<file path="src/rtl/vu_bar_renderer.sv">
// VU meter overlay: captures audio levels, updates a bar and a decaying peak
// marker once per frame, and paints them into a registered RGB pixel stream.
module vu_bar_renderer #(
    parameter int V_POL       = 0,
    parameter int HOLD_FRAMES = 30,
    parameter int DECAY       = 2,
    parameter int BAR_TOP     = 200,
    parameter int BAR_H       = 80
) (
    input  logic       pixel_clock,
    input  logic       reset,
    input  logic [7:0] level_in,
    input  logic       level_valid,
    input  logic       disp_enable,
    input  logic [9:0] row,
    input  logic [9:0] column,
    input  logic       h_sync,
    input  logic       v_sync,
    output logic [3:0] red,
    output logic [3:0] green,
    output logic [3:0] blue,
    output logic       h_sync_out,
    output logic       v_sync_out
);

    localparam int          HW       = (HOLD_FRAMES < 2) ? 1 : $clog2(HOLD_FRAMES + 1);
    localparam logic [HW-1:0] LP_HOLD = HW'(HOLD_FRAMES);
    localparam logic [8:0]  LP_DEC   = 9'(DECAY);
    localparam logic        LP_ACT   = (V_POL != 0);
    localparam logic [9:0]  LP_TOP   = 10'(BAR_TOP);
    localparam logic [9:0]  LP_BOT   = 10'(BAR_TOP + BAR_H - 1);

    logic [7:0]    r_pending;
    logic [7:0]    r_shown;
    logic [7:0]    r_peak;
    logic [HW-1:0] r_hold;
    logic          r_vsync;
    logic          r_armed;
    logic [3:0]    r_red, r_green, r_blue;
    logic          r_hs_out, r_vs_out;

    logic          w_tick;
    logic [8:0]    w_dec;
    logic [7:0]    w_floor;
    logic [7:0]    w_decayed;
    logic [9:0]    w_fill_lim;
    logic [9:0]    w_pk_lo;
    logic [9:0]    w_pk_hi;
    logic          w_in_bar;
    logic          w_lit;
    logic          w_marker;

    // r_armed keeps the reset value of r_vsync from faking an edge: a tick
    // needs v_sync to have been seen inactive at least once after reset.
    assign w_tick = (v_sync == LP_ACT) && (r_vsync != LP_ACT) && r_armed;

    // 9-bit subtract so a peak below DECAY clamps at zero instead of wrapping
    assign w_dec     = {1'b0, r_peak} - LP_DEC;
    assign w_floor   = ({1'b0, r_peak} < LP_DEC) ? 8'd0 : w_dec[7:0];
    assign w_decayed = (w_floor < r_pending) ? r_pending : w_floor;

    always_ff @(posedge pixel_clock or negedge reset) begin
        if (!reset) begin
            r_vsync <= ~LP_ACT;
            r_armed <= 1'b0;
        end else begin
            r_vsync <= v_sync;
            if (v_sync != LP_ACT)
                r_armed <= 1'b1;
        end
    end

    // shown/peak/hold move only on the frame tick; a coincident strobe
    // lands in pending and is displayed on the following frame
    always_ff @(posedge pixel_clock or negedge reset) begin
        if (!reset) begin
            r_pending <= '0;
            r_shown   <= '0;
            r_peak    <= '0;
            r_hold    <= '0;
        end else begin
            if (level_valid)
                r_pending <= level_in;
            if (w_tick) begin
                r_shown <= r_pending;
                if (r_pending >= r_peak) begin
                    r_peak <= r_pending;
                    r_hold <= LP_HOLD;
                end else if (r_hold != '0) begin
                    r_hold <= r_hold - 1'b1;
                end else begin
                    r_peak <= w_decayed;
                end
            end
        end
    end

    assign w_fill_lim = {1'b0, r_shown, 1'b0};
    assign w_pk_lo    = {1'b0, r_peak, 1'b0};
    assign w_pk_hi    = w_pk_lo + 10'd3;
    assign w_in_bar   = disp_enable && (row >= LP_TOP) && (row <= LP_BOT);
    assign w_lit      = w_in_bar && (column < w_fill_lim);
    assign w_marker   = w_in_bar && (r_peak != 8'd0) &&
                        (column >= w_pk_lo) && (column <= w_pk_hi);

    always_ff @(posedge pixel_clock or negedge reset) begin
        if (!reset) begin
            r_red    <= '0;
            r_green  <= '0;
            r_blue   <= '0;
            r_hs_out <= ~LP_ACT;
            r_vs_out <= ~LP_ACT;
        end else begin
            r_hs_out <= h_sync;
            r_vs_out <= v_sync;
            if (w_marker) begin
                r_red   <= 4'hF;
                r_green <= 4'hF;
                r_blue  <= 4'hF;
            end else if (w_lit) begin
                r_red   <= (column >= 10'd320) ? 4'hF : 4'h0;
                r_green <= (column < 10'd448)  ? 4'hF : 4'h0;
                r_blue  <= 4'h0;
            end else begin
                r_red   <= 4'h0;
                r_green <= 4'h0;
                r_blue  <= 4'h0;
            end
        end
    end

    assign red        = r_red;
    assign green      = r_green;
    assign blue       = r_blue;
    assign h_sync_out = r_hs_out;
    assign v_sync_out = r_vs_out;

endmodule

</file>
<file path="config.mk">
export PLATFORM = asap7
export DESIGN_NAME = vu_bar_renderer
export DESIGN_NICKNAME = d
export VERILOG_FILES = /design/src/rtl/vu_bar_renderer.sv
export SDC_FILE = /design/constraint.sdc
export NUM_CORES = 1
export LEC_CHECK = 0
export BUFFER_PORTS_ARGS = -buffer_cell BUFx2_ASAP7_75t_R
export CORE_UTILIZATION = 51
export CORNER = WC
export CTS_BUF_LIST = BUFx16f_ASAP7_75t_R
export DETAILED_ROUTE_END_ITERATION = 16
export PLACE_DENSITY = 0.78
export SLEW_MARGIN = 40
export SYNTH_ARGS = -nofsm -noshare
export SYNTH_HDL_FRONTEND = slang
export SYNTH_SLANG_ARGS = --single-unit
</file>
<file path="constraint.sdc">
# times in ps, capacitances in fF
create_clock -name pixel_clock -period 670 [get_ports pixel_clock]
set_input_delay 100.5 -clock pixel_clock [delete_from_list [all_inputs] [get_ports pixel_clock]]
set_output_delay 100.5 -clock pixel_clock [all_outputs]
set_load 1 [all_outputs]
</file>
# --- After elaboration in Yosys (flattened, before gate mapping) ---
# Index checks and enable logic that the tools add are counted.
classes:
  n_addsub: 3
  magnitude_cmp: 10
  eq_ne: 1
  mux: 13
  bitwise: 1
  n_reduce_logical: 13
op_table:
  columns: ["operator", "n"]
  rows:
  - ["$mux W8", 4]
  - ["$mux W4", 7]
  - ["$add A9 B2 Y10 const B", 1]
  - ["$ge A10 B8 Y1 const B", 1]
  - ["$ge A10 B9 Y1", 1]
  - ["$ge A10 B9 Y1 const B", 1]
  - ["$le A10 B10 Y1", 1]
  - ["$le A10 B9 Y1 const B", 1]
  - ["$lt A10 B9 Y1", 1]
  - ["$lt A10 B9 Y1 const B", 1]
  - ["$mux W5", 2]
  - ["$ge A8 B8 Y1", 1]
  - ["$logic_and A1 B1 Y1", 8]
  - ["$lt A8 B2 Y1 const B", 1]
  - ["$lt A8 B8 Y1", 1]
  - ["$reduce_bool A8 Y1", 1]
  - ["$sub A8 B2 Y8 const B", 1]
  - ["$reduce_bool A5 Y1", 1]
  - ["$sub A5 B1 Y5 const B", 1]
  - ["$reduce_and A2 Y1", 2]
  - ["$ne A2 B2 Y1 const B", 1]
  - ["$reduce_bool A2 Y1", 1]
  - ["$not A1 Y1", 1]
word_totals:
  regBits: 44
  out_inout_bits: 14

# --- Depth between registers and ports, before layout ---
# Gate-level depths: netlist (run 1).
depth:
  depth_word: 7
  ltp_mapped: 11
  depth_no_buf: 8

# --- Least setup slack after synthesis (run 1) ---
# OpenSTA, ideal clock, no wires.
synth_timing:
  kind: "reg-to-reg"
  start: "register r_peak[2]"
  end: "register r_peak[0]"
  setup_ps: 33.0
  arrival_time_ps: 527.0
  path_slack_ps: 110.1
  path_stages_with_launch: 11
  path_buffers: 2
  cell_sequence: "DFFASRHQNx1 > BUFx4f > AND2x2 > XNOR2x2 > OA21x2 > OR5x1 > OA211x2 > OAI21x1 > AO21x1 > AO32x1 > BUFx3"
synth_via:
  elab_chain_len: 6
synth_rtl:
  columns: ["item", "line", "rtl"]
  rows:
  - ["start: declaration", "35", "logic [7:0] r_peak;"]
  - ["start signal: assignment", "87", "r_peak <= r_pending;"]
  - ["start signal: assignment", "92", "r_peak <= w_decayed;"]
  - ["$sub A8 B2 Y8 or $lt A8 B2 Y1 (tied branches)", "58, 59", null]
  - ["$mux W8", "59", "assign w_floor = ({1'b0, r_peak} < LP_DEC) ? 8'd0 : w_dec[7:0];"]
  - ["$lt A8 B8 Y1", "60", "assign w_decayed = (w_floor < r_pending) ? r_pending : w_floor;"]
  - ["$mux W8", "60", null]
  - ["$mux W8", "89", "end else if (r_hold != '0) begin"]
  - ["$mux W8", "86", "if (r_pending >= r_peak) begin"]
# Parallel ways exist; a longest one is shown, timed or not. The select of a mux whose other input is x is not followed.
# A chain may end at the register's enable or synchronous reset.

# --- Worst setup path after layout (run 1) ---
layout_timing:
  start: "register r_peak[1]"
  end: "register r_blue[2] (netlist: blue[2])"
layout_via:
  elab_chain_len: 5
layout_rtl:
  columns: ["item", "line", "rtl"]
  rows:
  - ["branches (longest 3 deep; another with $add A9 B2 Y10)", null, null]
  - ["$logic_and A1 B1 Y1 *", "104", "(column >= w_pk_lo) && (column <= w_pk_hi);"]
  - ["net w_marker", "51", "logic w_marker;"]
  - ["$mux W4 *", "116", "if (w_marker) begin"]
  - ["end signal: assignment", "110", "r_blue <= '0;"]
  - ["end signal: assignment", "119", "r_blue <= 4'hF;"]
  - ["end signal: assignment", "123", "r_blue <= 4'h0;"]
  - ["end: declaration", "39", "logic [3:0] r_red, r_green, r_blue;"]
# Mark *: on every way through the listed nets, which the timed path passes.

==> results.toml, run 1 <==
[worst_hold_path]
hp-class = "in -> async"

[setup_path]
cp.depth = 9
cp_slowest_cell = "DFFASRHQNx1"
critPathLaunchType = "register"
crit_buf_inv = 2
reg2reg_from = "r_peak[1]$_DFFE_PN0P_"
crit_start = "r_peak[1]$_DFFE_PN0P_"
timing.critical_path.required_ps = 693
worstSetupEndpointType = "register"
path_max_fanout = 9
path_class = "reg -> reg"
reg2reg_depth = 9
worstPathArrival_ps = 630
crit_family = "simple AND/OR/NAND/NOR gates"
reg2reg_slack_ps = 63
critPathMaxStageDelay_ps = 134
cp_cell_sequence = "BUFx3 -> OR3x1 -> OR2x2 -> OR3x1 -> OR2x2 -> AO21x1 -> AO221x1 -> AO221x1 -> INVx1"

[final_layout]
n_antenna_cell = 0
nNetsFinal = 430
drive_gt1_frac = 0.353
syn2layout_area_growth_pct = 17.5

[run_status]
status = "completed"

[synth]
async_reset_ff_frac = 1.00
synth.avg_cell_area_um2 = 0.127
synth_area_um2 = 41.5
yosysUniqueCellTypes = 40
synth_compound_area_frac = 0.270
ys_seq_area_frac = 0.320
yosys.area_share.simple = 0.254
synth_ff_type = "DFFASRHQNx1"
yosys_register_bits = 35
yosysWarnings = 1
synth_comb_area_leader = "compound AO/OA/AOI/OAI gates"
syn_inst = 327
synthXorXnorAreaFrac = 0.0309
synth-adder-area-share = 0.0284

[routing]
drc = 0
wire_per_inst_um = 1.76
drtIter0Drc = 106
vias = 3224
drtAntennaViolNets = 0
vias_per_cell = 6.96
firstDrtPassIters = 4
wl_um = 815

[power_and_ir_drop]
power_density_nw_per_um2 = 5990
peakVddDrop_mv = 2.72
leakage_nw = 479

[die]
die_w_um = 11.0
pin_count = 48
coreArea_um2 = 79.9
fp.dieH_um = 11.0
die_area_um2 = 122
rows = 33
start_util = 0.520

[timing]
final_hold_viol_count = 0
period_share = 0.906
slew_viol_final = 0
max_freq_mhz = 1650
tns_ps = 0
period_minus_slack_ps = 607
setup_ws_ps = 62.9
setup_violations = 0
fin_skew_ps = 3.00
worstMarginPinSlew_ps = 157
maxSlewHeadroom = 0.508
hold-worst-slack_ps = 42.4
rsz0062_at_grt = "false"

[placement]
gp_congestion = 0.590
numPortBuffers = 43
dpl.hpwl_um = 626
place_worst_setup_slack_ps = 69.1

[global_route]
overflow = 0
grt_max_degree = 25
grt_pass1_wl_um = 1350
track_usage = 0.0828
grt_pass1_vias = 3044

[cts]
cts_setup_buffers = 0
numCtsBuffers = 5
root_buffer = "BUFx16f"
cts.sinks = 35
holdBufCountCts = 0
cts_tree = "built"
clk_path_buf_depth = 2
cts_resized = 0
cts.clk_slew.worst_paths_ps = 15
insertion_delay_ps = 55
cts_max_level = 2

[job]
drv_cap = 0
worst register-to-register path, stage delays in order, from the launching register on:
cell and delay, ps:
DFFASRHQNx1 134, BUFx3 63, OR3x1 64, OR2x2 48, OR3x1 61, OR2x2 43, AO21x1 29, AO221x1 46
AO221x1 65, INVx1 21
flip-flops by register name (all words and copies together), names as in the netlist:
register,cells
v_sync_out,1
r_hold,5
red,1
r_pending,8
h_sync_out,1
r_peak,8
blue,1
r_shown,8
green,1
r_armed,1
report_power, final:
group	internal, mW	switching [mW]	total, mW
logic	0.0797	0.0760	0.156
clock network	0.0417	0.0219	0.0636
registers	0.0567	0.0158	0.0726
routing by layer:
| metal | GRT usage | routed length, µm | up-vias |
|---|---|---|---|
| M5 | 0.0212 | 21 | 0 |
| M6 | 0 | 0 | 0 |
| M4 | 0.0220 | 81 | 21 |
| M1 | - | - | 1257 |
| M7 | 0 | 0 | - |
| M2 | 0.186 | 304 | 1743 |
| M3 | 0.173 | 408 | 203 |
cell type report:
| cell class | instances | area, µm² |
|---|---|---|
| Clock inverter | 3 | 0.233 |
| Tie cell | 35 | 1.53 |
| Timing Repair Buffer | 59 | 4.46 |
| Inverter | 35 | 1.53 |
| Clock buffer | 5 | 1.60 |
| Sequential cell | 35 | 13.3 |
| Multi-Input combinational cell | 225 | 24.2 |
| Tap cell | 66 | 1.92 |
| Fill cell | 454 | 31.1 |
path summary, 6_finish.rpt:
check,endpoint
max,blue[2]$_DFF_PN0_
min,r_pending[6]$_DFFE_PN0P_
max reg2reg,blue[2]$_DFF_PN0_
min reg2reg,r_hold[4]$_DFFE_PN0P_
max in group asynchronous,v_sync_out$_DFF_PN1_
min in group pixel_clock,h_sync_out$_DFF_PN1_
layout by cell type (no fill, tap or decap), types with 9 or more instances in the layout:
cell / synthesis / routed
AND2x2: 9 / 9
AND3x1: 15 / 15
AO21x1: 31 / 31
AO221x1: 9 / 9
BUFx2: 23 / 56
DFFASRHQNx1: 35 / 35
INVx1: 35 / 35
MAJx2: 9 / 9
NAND2x1: 25 / 25
NOR2x1: 14 / 14
OA21x2: 17 / 17
OR2x2: 13 / 13
OR3x1: 15 / 15
TIEHIx1: 1 / 35
Yosys cell counts, drive strengths merged (9+ instances only):
| library cell | count | share of area |
|---|---|---|
| DFFASRHQN | 35 | 0.32 |
| INV | 35 | 0.037 |
| AO21 | 31 | 0.065 |
| BUF | 31 | 0.059 |
| NAND2 | 25 | 0.053 |
| OA21 | 17 | 0.042 |
| AND3 | 16 | 0.037 |
| OR3 | 15 | 0.032 |
| NOR2 | 14 | 0.029 |
| OR2 | 13 | 0.027 |
| AND2 | 10 | 0.022 |
| AO221 | 10 | 0.035 |
| MAJ | 9 | 0.028 |
metrics by stage:
step	total power, mW	util	cell area, µm²	cells
global placement	0.225	0.584	46.6	453
floorplan	0.212	-	43.0	361
detailed placement	0.227	0.584	46.6	453
CTS	0.291	0.607	48.5	461
global route	0.302	0.611	48.8	463
finish	0.292	0.611	48.8	463
cells by family (layout without fill, tap and decap cells):
| group | after synthesis | in the layout |
|---|---|---|
| other | 1 | 35 |
| flip-flops | 35 | 35 |
| AO/OA/AOI/OAI | 98 | 98 |
| adder cells (fa/ha/maj) | 9 | 9 |
| buffers and inverters | 66 | 102 |
| XOR/XNOR | 8 | 8 |
| AND/OR/NAND/NOR | 110 | 110 |
(Power assumes the default switching activity.)
==> run 2: changes to the inputs <==
CELL_PAD_IN_SITES_DETAIL_PLACEMENT = 0   (was not set)
CELL_PAD_IN_SITES_GLOBAL_PLACEMENT = 1   (was not set)
CORE_UTILIZATION = 46   (was 51)
PLACE_DENSITY = 0.87   (was 0.78)
==> run 2 against run 1 <==
Against the previous run: global-route usage decreased by 0.62 points; worst hold slack improved by 5.6 ps; die area increased by 8.9%; combinational power about the same; routed wire length increased by 1.6%; sequential share of layout area increased by 0.18 points; maximum frequency decreased by 0.78%; critical path depth decreased by 1; critical endpoint is now r_peak[1]$_DFFE_PN0P_.
==> results.toml, run 2 (synthesized netlist as in run 1, its figures left out) <==
[global_route]
grt_max_degree = 19
overflow = 0
grt_pass1_vias = 2878
track_usage = 0.0767
grt_pass1_wl_um = 1350

[cts]
cts_tree = "built"
cts.clk_slew.worst_paths_ps = 14
cts_max_level = 2
numCtsBuffers = 5
cts_setup_buffers = 0
clk_path_buf_depth = 2
cts_resized = 0
root_buffer = "BUFx16f"
holdBufCountCts = 0
cts.sinks = 35
insertion_delay_ps = 55

[final_layout]
final_util = 0.558
layout_commonest_cell = "BUFx2"
final_cell_mix = "BUFx2 (57), INVx1 (36), DFFASRHQNx1 (35), TIEHIx1 (35), AO21x1 (31)"
fill_cells = 487
n_antenna_cell = 0
stdcell_area_um2 = 48.4
nNetsFinal = 428
top_regs = "r_peak (8), r_pending (8), r_shown (8)"
syn2layout_area_growth_pct = 16.7
ff_latch_area_um2 = 13.3
drive_gt1_frac = 0.347
multi_input_area_um2 = 24.2
fin_cells = 463

[setup_path]
timing.critical_path.required_ps = 695
critPathLaunchType = "register"
path_max_fanout = 9
worstPathArrival_ps = 636
path_class = "reg -> reg"
cp_cell_sequence = "AND5x2 -> AND3x4 -> AND2x4 -> OR5x1 -> OA211x2 -> OAI21x1 -> AND4x1 -> AO221x2"
cp_slowest_cell = "DFFASRHQNx1"
worstSetupEndpointType = "register"
critPathMaxStageDelay_ps = 140

[power_and_ir_drop]
power_density_nw_per_um2 = 5980
peakVddDrop_mv = 2.08
total_power_mw = 0.290
leakage_nw = 471

[routing]
vias_per_cell = 6.95
firstDrtPassIters = 4
wl_um = 828
drc = 0
drtAntennaViolNets = 0
wire_per_inst_um = 1.79
wl_m3_um = 396
vias = 3217
drtIter0Drc = 151
route.m4.wl_um = 86
dr.max_layer_used = "M5"
wl_m2_um = 315

[timing]
max_freq_mhz = 1630
hold-worst-slack_ps = 48.0
final_hold_viol_count = 0
rsz0062_at_grt = "false"
tns_ps = 0
setup_violations = 0
period_share = 0.913
slew_viol_final = 0
setup_ws_ps = 58.2
maxSlewHeadroom = 0.472
worstMarginPinSlew_ps = 169
fin_skew_ps = 2.84
period_minus_slack_ps = 612

[die]
fp.dieH_um = 11.5
coreArea_um2 = 86.8
die_area_um2 = 132
die_w_um = 11.5
pin_count = 48
start_util = 0.479
rows = 34

[placement]
gp_congestion = 0.570
dpl.hpwl_um = 617
placed_cells = 455
place_area_um2 = 46.7
place_worst_setup_slack_ps = 67.1
numPortBuffers = 43

[job]
drv_cap = 0

[run_status]
status = "completed"

[worst_hold_path]
hp-class = "in -> reg"
run 2: cell types whose count changed in the layout (fill, tap and decap cells not counted):
cell and change:
BUFx6f -2, INVx5 -1, INVx2 +1, BUFx3 -1, INVx3 -1, INVx1 +1, BUFx2 +1
run 2: final cells by class:
type	instances	area share
clock buffer	5	0.0331
clock inverter	3	0.00331
inverter	35	0.0316
multi-input combinational	225	0.500
sequential	35	0.274
tap	68	0.0409
tie	35	0.0316
timing repair buffer	57	0.0858
run 2: where the power goes:
part / switching [mW] / total (mW) / internal (mW)
Clock: 0.0204 / 0.0613 / 0.0409
Combinational: 0.0758 / 0.155 / 0.0792
Sequential: 0.0164 / 0.0733 / 0.0567
Total: 0.113 / 0.290 / 0.177
run 2: critical path: cells and delay by family (launching register included):
family             cells  cell delay, ps
and+or+nand+nor        5             296
DFF                    1             140
AOI/OAI and AO/OA      3             141
run 2: routing by layer:
| layer | GRT usage | vias to the layer above |
|---|---|---|
| M4 | 0.0239 | 28 |
| M6 | 0 | 0 |
| M1 | - | 1253 |
| M5 | 0.0257 | 0 |
| M7 | 0 | - |
| M2 | 0.177 | 1743 |
| M3 | 0.149 | 193 |
run 2: final timing paths:
kind                                        from               endpoint  slack (ps)  cells after the start
max in group asynchronous                  reset  r_peak[6]$_DFFE_PN0P_         468                      2
max reg2reg                r_peak[1]$_DFFE_PN0P_  r_peak[1]$_DFFE_PN0P_          58                      8
min reg2reg                r_hold[4]$_DFFE_PN0P_  r_hold[4]$_DFFE_PN0P_          81                      1
min in group asynchronous                  reset  r_hold[3]$_DFFE_PN0P_          64                      1
max                        r_peak[1]$_DFFE_PN0P_  r_peak[1]$_DFFE_PN0P_          58                      8
min                                       h_sync   h_sync_out$_DFF_PN1_          48                      1
==> run 3: changes to the inputs <==
BUFFER_PORTS_ARGS = not set   (was -buffer_cell BUFx2_ASAP7_75t_R)
CORE_UTILIZATION = 50   (was 46)
DONT_BUFFER_PORTS = 1   (was not set)
PLACE_DENSITY = 0.86   (was 0.87)
==> run 3 against run 2 <==
Against the previous run: non-clock buffer count is 45 lower; critical path type unchanged; combinational power fell by 5%; sequential power is 2% higher; largest cell class unchanged; highest routed layer unchanged; total power fell by 1.4%.
==> results.toml, run 3 (synthesized netlist as in run 1, its figures left out) <==
[run_status]
status = "completed"

[power_and_ir_drop]
switching_share = 0.386
p_sw_mw = 0.110
peakVddDrop_mv = 2.38
leakage_nw = 416
pwr-share-seq = 0.261
clockPowerShare = 0.220
combPwrFrac = 0.519
p_int_mw = 0.175
power_density_nw_per_um2 = 6330

[placement]
numPortBuffers = 0
place_area_um2 = 43.4
dpl.hpwl_um = 591
gp_congestion = 0.567

[job]
drv_cap = 0

[timing]
setup_violations = 0
rsz0062_at_grt = "false"
worstMarginPinSlew_ps = 154
tns_ps = 0
hold-worst-slack_ps = 2.53
fin_skew_ps = 3.57
slew_viol_final = 0
final_hold_viol_count = 0
period_share = 0.900
max_freq_mhz = 1660
period_minus_slack_ps = 603
maxSlewHeadroom = 0.519

[routing]
drtIter0Drc = 183
wl_um = 790
vias_per_cell = 7.41
route.m4.wl_um = 76
firstDrtPassIters = 4
wl_m2_um = 278
drc = 0
wire_per_inst_um = 1.90
wl_m3_um = 397
drtAntennaViolNets = 0
vias = 3084

[final_layout]
drive_gt1_frac = 0.266
ff_latch_area_um2 = 13.3
stdcell_area_um2 = 45.2
final_cell_mix = "INVx1 (35), DFFASRHQNx1 (35), TIEHIx1 (35)"
multi_input_area_um2 = 24.2
fill_cells = 425
syn2layout_area_growth_pct = 8.78
nNetsFinal = 383
final_util = 0.559
top_regs = "r_peak (8), r_pending (8), r_shown (8)"
n_antenna_cell = 0

[die]
die_w_um = 11.1
die_area_um2 = 123
pin_count = 48
coreArea_um2 = 80.8
rows = 33
start_util = 0.514
fp.dieH_um = 11.1

[cts]
cts_tree = "built"
holdBufCountCts = 0
cts.clk_slew.worst_paths_ps = 15
cts_setup_buffers = 0
insertion_delay_ps = 57
numCtsBuffers = 5
cts_resized = 0
root_buffer = "BUFx16f"
cts.sinks = 35
clk_path_buf_depth = 2
cts_max_level = 2

[global_route]
grt_pass1_wl_um = 1300
grt_pass1_vias = 2762
grt_max_degree = 36
track_usage = 0.0809
overflow = 0

[setup_path]
worstPathArrival_ps = 629
worstSetupEndpointType = "register"
r2r_end = "r_peak[1]$_DFFE_PN0P_"
critPathLaunchType = "register"
endpoint = "r_peak[1]$_DFFE_PN0P_"
reg2reg_from = "r_peak[1]$_DFFE_PN0P_"
crit_start = "r_peak[1]$_DFFE_PN0P_"
path_class = "reg -> reg"
reg2reg_slack_ps = 67
timing.critical_path.required_ps = 696
path_max_fanout = 9
reg2reg_depth = 8

[worst_hold_path]
hp-class = "in -> async"
==> run 3: worst min path at each step <==
stage,slack [ps],cells after the start,start,to
2_1_floorplan,58,0,reset,h_sync_out$_DFF_PN1_
3_3_place_gp,61,0,reset,v_sync_out$_DFF_PN1_
3_5_place_dp,63,0,reset,v_sync_out$_DFF_PN1_
4_1_cts,1,0,reset,v_sync_out$_DFF_PN1_
5_1_grt,2,0,reset,v_sync_out$_DFF_PN1_
6_report,3,0,reset,v_sync_out$_DFF_PN1_
==> run 3: critical path, cell delays in order (launching register included) <==
cell,delay (ps)
DFFASRHQNx1,137
AND5x2,76
AND3x4,63
AND2x4,33
OR5x1,66
OA211x2,59
OAI21x1,48
AND4x1,55
AO221x2,33
==> run 3: power by group through the flow <==
stage | Combinational [mW] | Clock, mW | Sequential (mW)
finish | 0.148 | 0.0629 | 0.0746
global route | 0.155 | 0.0656 | 0.0758
CTS | 0.147 | 0.0634 | 0.0745
detailed placement | 0.147 | 0 | 0.0749
global placement | 0.145 | 0 | 0.0749
floorplan | 0.146 | 0 | 0.0655
==> run 3: layout make-up <==
type                            count  area share
Multi-Input combinational cell    225       0.536
Clock inverter                      3     0.00452
Timing Repair Buffer               12      0.0197
Tie cell                           35      0.0339
Sequential cell                    35       0.294
Tap cell                           66      0.0426
Clock buffer                        5      0.0355
Inverter                           35      0.0339
==> run 3: stage by stage <==
stage | power, mW | worst slack, ps | cells
floorplan | 0.212 | 110 | 361
CTS | 0.285 | 70.7 | 416
global route | 0.296 | 52.6 | 416
detailed placement | 0.221 | 70.3 | 408
global placement | 0.220 | 70.7 | 408
finish | 0.286 | 66.9 | 416
==> run 3: metal layers <==
layer / global-route usage / share of wire / vias to the layer above
M7: 0 / 0 / -
M6: 0 / 0 / 0
M5: 0.0292 / 0.047 / 0
M4: 0.0242 / 0.096 / 36
M3: 0.165 / 0.50 / 209
M2: 0.177 / 0.35 / 1676
M1: - / - / 1163
